`src/rtl/mem_write_first.sv`:
```
// mem_write_first: single-port RAM, write-first, registered read, no array reset
module mem_write_first #(
  parameter int DATA_WIDTH = 32,
  parameter int ADDRESS_WIDTH = 4
) (
  input  logic                     clk,
  input  logic                     rst,
  input  logic                     we,
  input  logic [ADDRESS_WIDTH-1:0] addr,
  input  logic [DATA_WIDTH-1:0]    din,
  output logic [DATA_WIDTH-1:0]    dout
);
  reg [DATA_WIDTH-1:0] mem [0:2**ADDRESS_WIDTH-1];
  always_ff @(posedge clk) begin
    if (rst) begin
      dout <= '0;
    end else if (we) begin
      mem[addr] <= din;
      dout <= din;
    end else begin
      dout <= mem[addr];
    end
  end
endmodule

```
`config.mk`:
```
export PLATFORM = ihp-sg13g2
export DESIGN_NAME = mem_write_first
export DESIGN_NICKNAME = d
export VERILOG_FILES = /design/src/rtl/mem_write_first.sv
export SDC_FILE = /design/constraint.sdc
export NUM_CORES = 1
export LEC_CHECK = 0
export BUFFER_PORTS_ARGS = -buffer_cell sg13g2_buf_2
export CORE_MARGIN = 20
export CORE_UTILIZATION = 45
export DETAILED_ROUTE_END_ITERATION = 6
export PLACE_DENSITY_LB_ADDON = 0.1
export SYNTH_ARGS = -nofsm -noshare
export SYNTH_HDL_FRONTEND = slang
export SYNTH_SLANG_ARGS = --single-unit
```
`constraint.sdc`:
```
create_clock -name clk -period 2.36 [get_ports clk]
set_input_delay 0.118 -clock clk [delete_from_list [all_inputs] [get_ports clk]]
set_output_delay 0.118 -clock clk [all_outputs]
set_load 0.01 [all_outputs]
```
After elaboration in Yosys (flattened, before gate mapping)
Memories as Yosys holds them, arrays and structs flattened. A register that Yosys moved wholly into a read port is not among the register bits.
Index checks and enable logic that the tools add are counted.
- memories: 1
- output and inout port bits: 32
- flip-flop bits (word level): 0
- RAM bits: 512
- muxes and demuxes: 3
- memories (memory ; words ; bits a word ; rd ports ; clocked after memory_dff ; wr ports ; RTL line ; text):
    mem ; 16 ; 32 ; 1 ; 1 ; 1 ; 13 ; reg [DATA_WIDTH-1:0] mem [0:2**ADDRESS_WIDTH-1];
- operator list (cell ; number):
    two-way mux 1 bit ; 3

Depth between registers and ports, before layout
Gate-level depths: netlist (run 1).
- word-level depth: 3
- mapped depth: 9
- depth with buffers taken out: 5

Least setup slack after synthesis (run 1)
No wires, ideal clock.
- kind: input to register
- from: in we
- to: mem mem[3][10]
- slack: 1.363 ns
- setup time: 0.122 ns
- required time: 2.238 ns
- cell stages on the path: 8
- arrival time: 0.875 ns
- path through: buf_8 > nor2b_2 > nand3_1 > buf_4 > nor3_2 > buf_8 > buf_8 > mux2_1
- longest elaborated chain between the ends: 3
- RTL lines (what ; RTL line ; text):
    from (decl) ; 8 ; input logic we,
    two-way mux 1 bit ; 17 ; end else if (we) begin
    two-way mux 1 bit ; 15 ; if (rst) begin
    two-way mux 1 bit (not written as such) ; 18 ; mem[addr] <= din;
    to (decl) ; 13 ;
Every way passes these cells.

Final worst setup path (run 1)
- from: in addr[0]
- to: mem mem[5][10]
- RTL lines (what ; RTL line ; text):
    from (decl) ; 9 ; input logic [ADDRESS_WIDTH-1:0] addr,
No word-level cell before the write port.

==> results of run 1 <==
[cell type report]
type | count | area [um^2] | area share (%)
flip-flops and latches | 544 | 26650 | 48.19
multi-input cells | 1134 | 17190 | 31.09
clock buffers | 97 | 4400 | 7.956
repair buffers | 347 | 3028 | 5.476
tie cells | 544 | 3948 | 7.139
inverters | 15 | 81.65 | 0.1476
[cell usage in the layout (no fill, tap or decap), drive strengths merged, types with 21 or more instances in the layout]
master       count
tiehi          544
dfrbpq         544
nand2           98
and2            70
nor4            34
nor2b           37
nor3            22
buf            417
a21oi           82
dlygate4sd3     27
mux4            64
nand2b          21
mux2           548
o21ai           78
nor2            31
[cell usage after synthesis, types with 15 or more instances]
cell	instances	area, um^2
nand3b_1	18	228.6
mux2_1	548	9943
nand2b_1	20	181.4
nor2_1	28	203.2
nand2_1	92	667.7
o21ai_1	78	707.6
nor2b_1	32	290.3
dfrbpq_1	544	26650
buf_1	77	558.8
inv_1	15	81.65
buf_2	18	163.3
buf_4	28	406.4
mux4_1	64	2439
a21oi_1	82	743.9
buf_8	80	1887
nor3_1	19	172.4
nor4_1	34	370.1
and2_1	70	635.0
[stage by stage]
| stage | std cells | hold WS, ns | power [W] |
|---|---|---|---|
| global route | 2681 | 0.01403 | 0.02719 |
| CTS | 2681 | 0.0001250 | 0.02652 |
| finish | 2681 | 0.04922 | 0.02641 |
| floorplan | 2449 | 0.2416 | 0.01703 |
| detailed placement | 2557 | 0.2762 | 0.01761 |
| global placement | 2557 | 0.2714 | 0.01755 |
[worst max-delay path: cells and delay by family]
kind                   cells  cell delay [ns]
buffers and inverters      5             0.92
and+or+nand+nor            2             0.44
muxes                      1             0.19
[layer usage]
layer	wire [um]	up-vias	global-route usage [%]	part of all wire, %
Metal2	46890	7317	21.05	51
Metal3	43040	172	15.48	47
Metal4	1455	2	0.2681	1.6
Metal5	43	-	0	0.047
Metal1	-	8248	-	-
[flip-flops by register name, summed over array words and instances (netlist names)]
signal and flops:
dout 32, mem 512
[logic make-up (layout without fill, tap and decap cells)]
logic type | count (synthesis) | count (layout) | synth area share (%)
simple gates | 334 | 334 | 6.345
other cells | 1 | 544 | 0.01533
buf+inv | 227 | 459 | 7.402
mux | 612 | 612 | 26.15
flops | 544 | 544 | 56.28
compound gates | 188 | 188 | 3.815
[how the worst min path moves through the flow]
stage / startpoint / to / slack (ns) / depth (start not counted)
4_1_cts: din[4] / mem[8][4] / 0.0001 / 2
2_1_floorplan: rst / dout[1] / 0.24 / 2
3_3_place_gp: mem[1][25] / mem[1][25] / 0.27 / 2
5_1_grt: din[7] / mem[0][7] / 0.01 / 2
3_5_place_dp: mem[5][29] / mem[5][29] / 0.28 / 2
6_report: din[4] / mem[8][4] / 0.05 / 2
[power groups by stage]
stage	Sequential [W]	Clock (W)	Combinational, W
floorplan	0.0152	0	0.00186
global placement	0.0154	0	0.00217
detailed placement	0.0154	0	0.00220
CTS	0.0153	0.00895	0.00225
global route	0.0154	0.00928	0.00248
finish	0.0153	0.00886	0.00224
==> results list, run 1 <==
- Detailed placement finished with a half-perimeter wire length of roughly 67000 um.
* Ys Warns: 1
- Dividing the synthesized area by the synthesized cell count gives around 25 um^2.
* Number of global-route vias before repair: 17490
- Proportion of layout cells with a drive suffix above 1: 8.280%
- Post-CTS clock slew at the launch and capture registers of the worst setup and hold paths: about 0.030 ns
- The area growth from synthesis to layout is 16.78%.
- Worst setup margin: 0.8976 ns
- Total die area: roughly 130000 um^2
- Number of buffers added by the clock tree synthesis step: 85
- FF-to-FF Start: mem[3][9]
* Length in cells of the worst reg-to-reg path: 5
- Min cycle time layout: 1.462 ns
- The number of antenna violations at the first check in global routing came to 0.
- Total of buffers placed on input and output ports: 70
* TritonCTS clock tree: done
* Path type of the worst min-delay path: in2reg
* Fmax: 0.6838 GHz
- Y dimension of the die: ~360 um
- Flip-flop and latch count after synthesis: 544
- Once layout is complete, the utilization of the core stands at between 50% and 60%.
- PwrDens: ~480 nW/um^2
- DRC marker count from the first detailed-route iteration: 540
- Clock latency on the worst-skew pair, taken at its later pin, is approximately 0.34 ns.
- Diode insertion count for antenna repair: 0
* Setup bufs post-CTS: 0
- Setup violations remaining at the end of the flow were counted as 0.
- The synthesized netlist contains 30 unique library cells.
* Post-synth top flop: dfrbpq_1
- Entering global routing, the biggest net connects 17 pins.
- Reg-to-reg endpoint: dout[9]
- Global routing finished with a remaining overflow of 0.
* Worst clock skew on the final layout: 0.01010 ns
- Max rail drop VDD: 13580 uV
- Initial Util: 45.49%
- Start point of the critical path: addr[0]
* Wire length after detailed routing: between 90000 and 100000 um
* Post-synthesis instance total: 1906
- Type of the worst setup path: in2reg
* Share of the cycle needed by the critical path after routing: roughly 62%
* Data required time of the worst path: 2.58 ns
- In this run the horizontal extent of the chip is 364.4 um.
- Drt pass-1 iters: 5
- Portion of total power attributed to the clock network: between 30% and 40%
* Std cell rows: 85
* CTS hold repair buffers: 27
- Critical Path AT: 1.68 ns
- R2r setup slk: around 1.4 ns
- Most prevalent standard cell on the critical path: buf_1
- Register area share after synthesis: 56.28%
- Following the worst setup path forward leads to its endpoint at mem[5][10].
* Ratio of routed vias to standard cells: slightly below 6
- In this design, the stage delay of the slowest critical-path cell is 0.25 ns.
- In this run the power spent charging and discharging nets is 0.004350 W.
* Tap Count: 0
- Worst slack at placement: 0.5140 ns
* Sequential Power Share: ~58%
- Setup total negative slack on the finished layout was measured at 0 ns.
- Once detail routing completed, the nets flagged for antenna violations numbered 0.
* DRC violations left: 0
- Number of clock sinks: 544
* Via count: 15740
- The worst pin sits at a relative slew slack of 80.54%.
* CTS root buffer: buf_16
- Final number of hold-violating endpoints: 0
- Max-cap violations in this run came to 0.
- The synthesized netlist occupies a cell area of around 47000 um^2.
* Core box area: between 100000 and 150000 um^2
- The final-report max-slew violation count is 0.
- Once layout is done, the placed cells without fillers occupy about 55000 um^2.
* Post-DR wirelength/cell: 34.10 um
- At the pin with the least slew margin, the transition time is slightly below 0.5 ns.
- The clock passes through at most 3 buffers.
- Total number of nets in the final design: 2710
* Leakage Power: 3421 nW
- Number of max-fanout violations in the final report: 1
- Count of filler cells inserted in the layout: around 5500
- The largest individual stage delay along the critical path comes from the cell nand2_2.
- slightly above 70 I/O pins were placed.
* Critical Path Sink Type: flop
- The critical path goes through buf_2 > inv_1 > buf_1 > nor3_2 > nand2_2 > buf_1 > buf_1 > mux2_1.
- The first global-routing pass estimated 136200 um of wire.
- Summing all placed instances gives a cell area of 50460 um^2.
- The flow ran to the end, but the final reports show violations.
- Maximum fanout along the worst path: 8
- The internal power of the cells totals between 0.02 and 0.025 W.
- Across every metal layer, demand over resource in global routing totals 9.064%.
- The worst setup path is launched from an input pin.
- RSZ-0062 raised after global routing: no
- Fraction of power consumed by combinational cells: 8.5%
* Number of levels the H-tree was split into: 4
* Failing checks: max-fanout violations
- Final estimated routing congestion in global placement: 0.4772
- Proportion of total power due to net switching: between 10% and 20%
* Post-cts resize count: 0
No activity file was read; power rests on OpenSTA's default activity.
==> run 2, diff against run 1 <==
ABC_AREA = 1   (was not set)
clock period = 1.5 ns   (was 2.36 ns; I/O delays follow)
==> run 2 against run 1 <==
Compared with the run above:
- the flow still finishes with violations (max-fanout violations)
- largest cell class unchanged
- clock skew grew 0.011 ns
- critical path depth unchanged
- register-to-register slack worse by 0.76 ns
- global-route usage increased by 1.9 points
- sequential cell count unchanged
- clock-buffer cell count did not move
==> results list, run 2 <==
* Total of buffers placed on input and output ports: 70 (unchanged)
- The remaining design rule violation count was 0 (unchanged).
* Cell taking the most area after synthesis: dfrbpq_1
- Hold Path Stages: 3 (+1)
- Final number of hold-violating endpoints: 0 (unchanged)
* Metal2 Wirelength: 55460 um (+18%)
- From synthesis to final layout, the design area changed by 20.87%.
* Worst clock skew on the final layout: 0.02067 ns (+0.01058 ns)
- Die width: 364.9 um (+0.15%)
- Global Route Usage Sum: 10.95% (+1.9 points)
* Number of global-route vias before repair: 22440 (+28%)
- Element type at the critical path start: input pin
- Y dimension of the die: 364.9 um (+0.15%)
- Type of the worst setup path: in2reg
* Initial Util: 45.57% (+0.082 points)
- ANT nets after route: 0 (unchanged)
- Final sum of negative setup slack: 0 ns (unchanged)
- Proportion of layout cells with a drive suffix above 1: 7.965% (-0.32 points)
- The total Metal3 wirelength after detailed routing came to 53040 um (+23%).
* Antenna violations before repair: 0 (unchanged)
- Tap Count: 0 (unchanged)
- Diode insertion count for antenna repair: 0 (unchanged)
* Std cell rows: 85 (unchanged)
- Number of levels the H-tree was split into: 4 (unchanged)
* DRC marker count from the first detailed-route iteration: 1126 (+110%)
- Derived from the worst setup path, the maximum achievable clock frequency is 0.7855 GHz.
- Data required time of the worst path: 1.70 ns (-0.88 ns)
- The number of fill cells came to 5873 (+6.8%).
- The register area share after synthesis came to 56.09% (-0.18 points).
- Post-synthesis instance total: 3000 (+57%)
* Share of the cycle needed by the critical path after routing: 84.87%
- The top-area cell type share of the netlist area was 56.09% (-0.18 points).
- The setup violation total in the final timing report was 0 (unchanged).
- The synthesized area was 47510 um^2 (+0.33%).
- Half-perimeter wire length after detailed placement: 84870 um (+27%)
- Maximum number of pins on one net before global-route repair: 17 (unchanged)
- Final estimated routing congestion in global placement: 0.4806 (+0.71%)
- Leakage Power: 3233 nW (-5.5%)
- The number of max-fanout violations in the final report was 1 (unchanged).
- The total congestion overflow is 0 (unchanged).
* Core box area: 104300 um^2 (+0.15%)
- The path class of the tightest hold or removal check is in2reg.
- Wire length after detailed routing: 111900 um (+22%)
- Post-synth top flop: dfrbpq_1
- Clock Path Buffers: 3 (unchanged)
- The library cells used most frequently in the layout, excluding fill and tap cells, are nand2_1, dfrbpq_1, tiehi.
- First-pass GRT wire length: 166700 um (+22%)
- PwrDens: 718.4 nW/um^2 (+50%)
* Drt pass-1 iters: 5 (unchanged)
- The number of cells on the worst reg-to-reg path was 9 (+4).
- The Metal4 wire length is 3304 um (+130%).
* Post-CTS clock slew at the launch and capture registers of the worst setup and hold paths: 0.02 ns (about the same)
* Max reg flops: 512 (unchanged)
- The post-synthesis area per instance is 15.84 um^2 (-36%).
- In the final layout, the registers with the most flip-flops are mem (512), dout (32).
* Latest clock arrival within the worst-skew pair: 0.35 ns (about the same)
- Number of clock sinks: 544 (unchanged)
- CTS root buffer: buf_16
- Pins over their slew limit: 0 (unchanged)
- Result of the run: finished with violations
- The flip-flop and latch count after synthesis was 544 (unchanged).
- Ratio of routed vias to standard cells: 5.653 (-3.7%)
- Min cycle time layout: 1.273 ns
* Post-layout util: 55.08% (+2.0 points)
- Via count: 22140 (+41%)
- The library cell used most frequently in the layout, excluding fill and tap cells, is nand2_1.
- Post-cts resize count: 0 (unchanged)
- Setup repair after global routing left no endpoint under its margin.
- Critical Path AT: 1.47 ns (-0.21 ns)
- Maximum fanout along the worst path: 8 (unchanged)
- The checks that failed: max-fanout violations.
- The number of warnings issued by yosys is 1 (unchanged).
* Total die area: 133200 um^2 (+0.29%)
- After synthesis, the cell types taking the most area are dfrbpq_1, nand2_1, o21ai_1, nor2_1, buf_4.
- The actual slew at the worst max-slew pin is 0.4195 ns (-0.06850 ns).
- Register containing the most flip-flops in the final layout: mem
* Max rail drop VDD: 24930 uV (+84%)
* Top-count cell post-synth: nand2_1
* Top-Level Pins: 71 (unchanged)
- Total number of nets in the final design: 3946 (+46%)
- The headroom to the max-slew limit is 83.27% (+2.7 points).
* Post-DR wirelength/cell: 28.57 um (-16%)
- The commonest cells after synthesis are nand2_1, dfrbpq_1, o21ai_1.
* Number of violations of the max-capacitance limit: 0 (unchanged)
- TritonCTS clock tree: done
- The worst setup path is captured at a flop.
- The count of distinct cell types in the synthesized netlist is 19 (-37%).
* Number of buffers added by the clock tree synthesis step: 85 (unchanged)
## run 2: cell count changes after synthesis, moves of 29 or more
cell and delta:
nand2_1 +901, mux2_1 -548, o21ai_1 +453, nor2_1 +211
nand3_1 +168, buf_4 +83, nor2b_1 +77, and2_1 -70
mux4_1 -64, buf_8 -50, inv_1 +42, nor4_1 -34
buf_2 +29
## run 2: metal layers
layer	vias to the layer above	part of all wire [%]	global-route usage, %
Metal1	11450	-	-
Metal2	10230	50	25.39
Metal3	451	47	18.89
Metal4	13	3.0	0.09214
Metal5	-	0.10	0
## run 2: what timing repair did
| action | in CTS | in global routing |
|---|---|---|
| setup buffers | 0 | 0 |
| hold endpoints to repair | 44 | 0 |
| hold buffers | 15 | 0 |
## run 2: kinds of logic (layout without fill, tap and decap cells)
kind of cell	Yosys count	after routing	share of synthesized area, %
DFF	544	544	56.09
buffers and inverters	307	681	7.386
other	1	544	0.01528
and+or+nand+nor	1521	1521	24.38
AOI/OAI and AO/OA	627	627	12.12
## run 2: path summary, 6_finish.rpt
check,startpoint,endpoint,slack (ns)
worst max-delay path,addr[2],mem[11][14],0.23
worst min-delay path,din[15],mem[2][15],0.10
worst max register to register,mem[15][13],dout[13],0.59
worst min register to register,mem[2][26],mem[2][26],0.29
## run 2: power by group
group / internal [W] / total, W / switching [W]
registers: 0.0230 / 0.0239 / 0.000879
logic: 0.00135 / 0.00335 / 0.00200
clock network: 0.00938 / 0.0140 / 0.00460
## run 2: final cells by class
class	instances	area, um^2	area share, %
clock buffer	97	4400	7.662
inverter	60	335.7	0.5845
multi-input combinational	2148	17350	30.21
sequential	544	26650	46.41
tie	544	3948	6.875
timing repair buffer	524	4746	8.265
## run 2: worst max-delay path: stages
cell,delay [ns]
buf_2,0.10
inv_1,0.05
nand2_1,0.15
inv_1,0.28
nand2_1,0.27
buf_2,0.22
buf_1,0.17
o21ai_1,0.13
## run 2: through the flow
step,power [W],std cells,setup slack (ns),area [um^2],hold WS (ns)
2_1_floorplan,0.02613,3543,0.4899,51450,0.2423
5_1_grt,0.04251,3917,0.1517,57430,0.01808
4_1_cts,0.04130,3917,0.2557,57430,0.02831
3_3_place_gp,0.02719,3805,-0.04227,52780,0.2771
3_5_place_dp,0.02733,3805,-0.1000,52780,0.2792
6_report,0.04126,3917,0.2270,57430,0.1007
==> run 3, diff against run 2 <==
clock period = 1.1 ns   (was 1.5 ns; I/O delays follow)
==> run 3 against run 2 <==
Compared with the run above:
- the run still ends with max-fanout violations unresolved
- sequential cell count unchanged
- highest routed layer unchanged
- worst hold slack worse by 0.055 ns
- clock power increased by 36%
- sequential share of layout area is 2.2 points lower
- core utilization up 2.7 points
- global-route usage about the same
==> results list, run 3 (same netlist as run 2, synthesis figures left out) <==
* Proportion of layout cells with a drive suffix above 1: 12.19% (+4.2 points)
- Metal2 Wirelength: 56240 um (+1.4%)
- Total of buffers placed on input and output ports: 70 (unchanged)
* DRC marker count from the first detailed-route iteration: 1008 (-10%)
- Number of violations of the max-capacitance limit: 0 (unchanged)
- Core box area: 104300 um^2 (unchanged)
- The endpoint identified for the worst register-to-register timing path is dout[29].
- The tap cell instance count was 0 (unchanged).
* Number of clock sinks: 544 (unchanged)
* Diode insertion count for antenna repair: 0 (unchanged)
- Latest clock arrival within the worst-skew pair: 0.34 ns (about the same)
- CTS root buffer: buf_16
* Type of the worst setup path: in2reg
* Growth of design area from synthesis to finish: 26.82%
* Leakage Power: 3132 nW (-3.1%)
* Initial Util: 45.57% (unchanged)
* Final estimated routing congestion in global placement: 0.4747 (-1.2%)
- Largest regs: mem (512), dout (32)
* Die width: 364.9 um (unchanged)
- Total die area: 133200 um^2 (unchanged)
* FF-to-FF Start: mem[11][29]
* Max rail drop VDD: 20430 uV (-18%)
- Number of max-fanout violations in the final report: 1 (unchanged)
- The placed wire-length estimate was 85320 um (+0.53%).
- The number of fill cells is 5665 (-3.5%).
* Post-Place Cell Area: 55670 um^2 (+5.5%)
- In this run the worst setup path terminates at mem[15][3].
* Max reg flops: 512 (unchanged)
* DRC violations left: 0 (unchanged)
- Start point of the critical path: addr[1]
* ANT nets after route: 0 (unchanged)
* Wire length after detailed routing: 112300 um (+0.31%)
- The final critical path takes up 92.60% of the cycle.
- Wire length on Metal3: 53170 um (+0.24%)
- Maximum number of pins on one net before global-route repair: 17 (unchanged)
- R2r setup slk: 0.25 ns (-0.34 ns)
- The headroom to the max-slew limit was 85.84% (+2.6 points).
* Most frequent cells in the layout: nand2_1, dfrbpq_1, tiehi
- The row count was 85 (unchanged).
- The buffer levels on the longest clock path came to 3 (unchanged).
* Antenna violations before repair: 1 (+1)
* RSZ-0062 raised after global routing: no
- The via count normalized by instance count is 5.592 (-1.1%).
* Global Route Usage Sum: 10.99% (+0.042 points)
- First-pass GRT wire length: 167400 um (+0.39%)
- Failing checks: max-fanout violations
* Fmax: 0.9817 GHz
* Total number of nets in the final design: 4009 (+1.6%)
- Length in cells of the worst reg-to-reg path: 8 (-1)
- Wire length on Metal4: 2837 um (-14%)
* Maximum fanout along the worst path: 7 (-1)
- Post-DR wirelength/cell: 28.21 um (-1.3%)
* Result of the run: finished with violations
- The required arrival time at the worst endpoint was 1.30 ns (-0.40 ns).
* Drt pass-1 iters: 5 (unchanged)
* Post-CTS clock slew at the launch and capture registers of the worst setup and hold paths: 0.02 ns (about the same)
- After layout, the minimum clock period comes to 1.019 ns.
* Post-cts resize count: 0 (unchanged)
- Worst clock skew on the final layout: 0.01234 ns (-0.008327 ns)
* Via count: 22260 (+0.51%)
- STA classifies the critical path startpoint as an input pin.
- Final Hold Slack: 0.04582 ns (-0.05487 ns)
* Setup violators final: 0 (unchanged)
- Signal routing reaches up to Metal5.
- Critical Path AT: 1.22 ns (-0.25 ns)
* Measured slew at the worst slew-check pin: 0.3551 ns (-0.06443 ns)
- The total congestion overflow came to 0 (unchanged).
- PwrDens: 938.0 nW/um^2 (+31%)
- Top-Level Pins: 71 (unchanged)
* Pins over their slew limit: 0 (unchanged)
- Number of levels the H-tree was split into: 4 (unchanged)
- TritonCTS built the clock tree.
- The via count of the first global-routing pass came to 22670 (+1.0%).
- Number of buffers added by the clock tree synthesis step: 85 (unchanged)
* Path type of the worst min-delay path: in2reg
- Leaving out fill and tap cells, the most frequent cell in the layout is nand2_1.
- Finished Cell Area: 60250 um^2 (+4.9%)
* Final number of hold-violating endpoints: 0 (unchanged)
- Y dimension of the die: 364.9 um (unchanged)
- STA classifies the critical path endpoint as a flop.
- More flip-flops sit in one register than any other, and that register is mem.
[run 3: cell types whose count changed in the layout (fill, tap and decap cells not counted)]
cell | previous run | this run
buf_1 | 308 | 202
buf_16 | 97 | 109
buf_2 | 153 | 156
buf_4 | 28 | 98
buf_8 | 20 | 108
dlygate4sd3_1 | 15 | 11
[run 3: worst min-delay path by stage]
stage,slack [ns],endpoint,depth (start not counted),start
after detailed placement,0.28,mem[3][16],2,mem[3][16]
after global placement,0.28,mem[3][5],2,mem[3][5]
after global routing,0.01,mem[8][23],3,din[23]
after CTS,0.001,mem[15][5],3,din[5]
final,0.05,mem[5][13],3,din[13]
after floorplan,0.22,dout[0],0,dout[0]
[run 3: area by class of cell]
class                           instances  area (um^2)  area share [%]
Clock buffer                           97         4400           7.302
Sequential cell                       544        26650           44.23
Tie cell                              544         3948           6.552
Multi-Input combinational cell       2148        17350           28.79
Inverter                               60        335.7          0.5571
Timing Repair Buffer                  587         7575           12.57
[run 3: metrics by stage]
step | setup TNS [ns] | cells | setup slack (ns) | utilization [%] | power (W)
finish | 0 | 3980 | 0.08136 | 57.79 | 0.05652
global route | 0 | 3980 | 0.01949 | 57.79 | 0.05826
CTS | 0 | 3980 | 0.1247 | 57.79 | 0.05662
detailed placement | -84.52 | 3872 | -0.2730 | 53.40 | 0.03755
global placement | -80.91 | 3872 | -0.2784 | 53.40 | 0.03733
floorplan | 0 | 3543 | 0.1099 | - | 0.03563
[run 3: layer usage]
| layer | track usage, % | vias up |
|---|---|---|
| Metal5 | 0 | - |
| Metal4 | 0.2478 | 5 |
| Metal3 | 18.92 | 400 |
| Metal2 | 25.39 | 10280 |
| Metal1 | - | 11570 |
[run 3: critical path, cell delays in order]
cell	delay (ns)
buf_2	0.12
nand2_1	0.20
buf_1	0.12
nor2_2	0.10
nand2_1	0.18
buf_2	0.21
buf_2	0.14
o21ai_1	0.09
[run 3: timing repair]
action,CTS,global route
hold buffers,11,0
endpoints found under the setup margin,0,0
setup buffers,0,0
hold endpoints to repair,20,0
[run 3: where the power goes]
group | switching, W | internal [W] | total (W)
clock | 0.00625 | 0.0128 | 0.0190
combinational | 0.00279 | 0.00209 | 0.00487
sequential | 0.00118 | 0.0314 | 0.0326
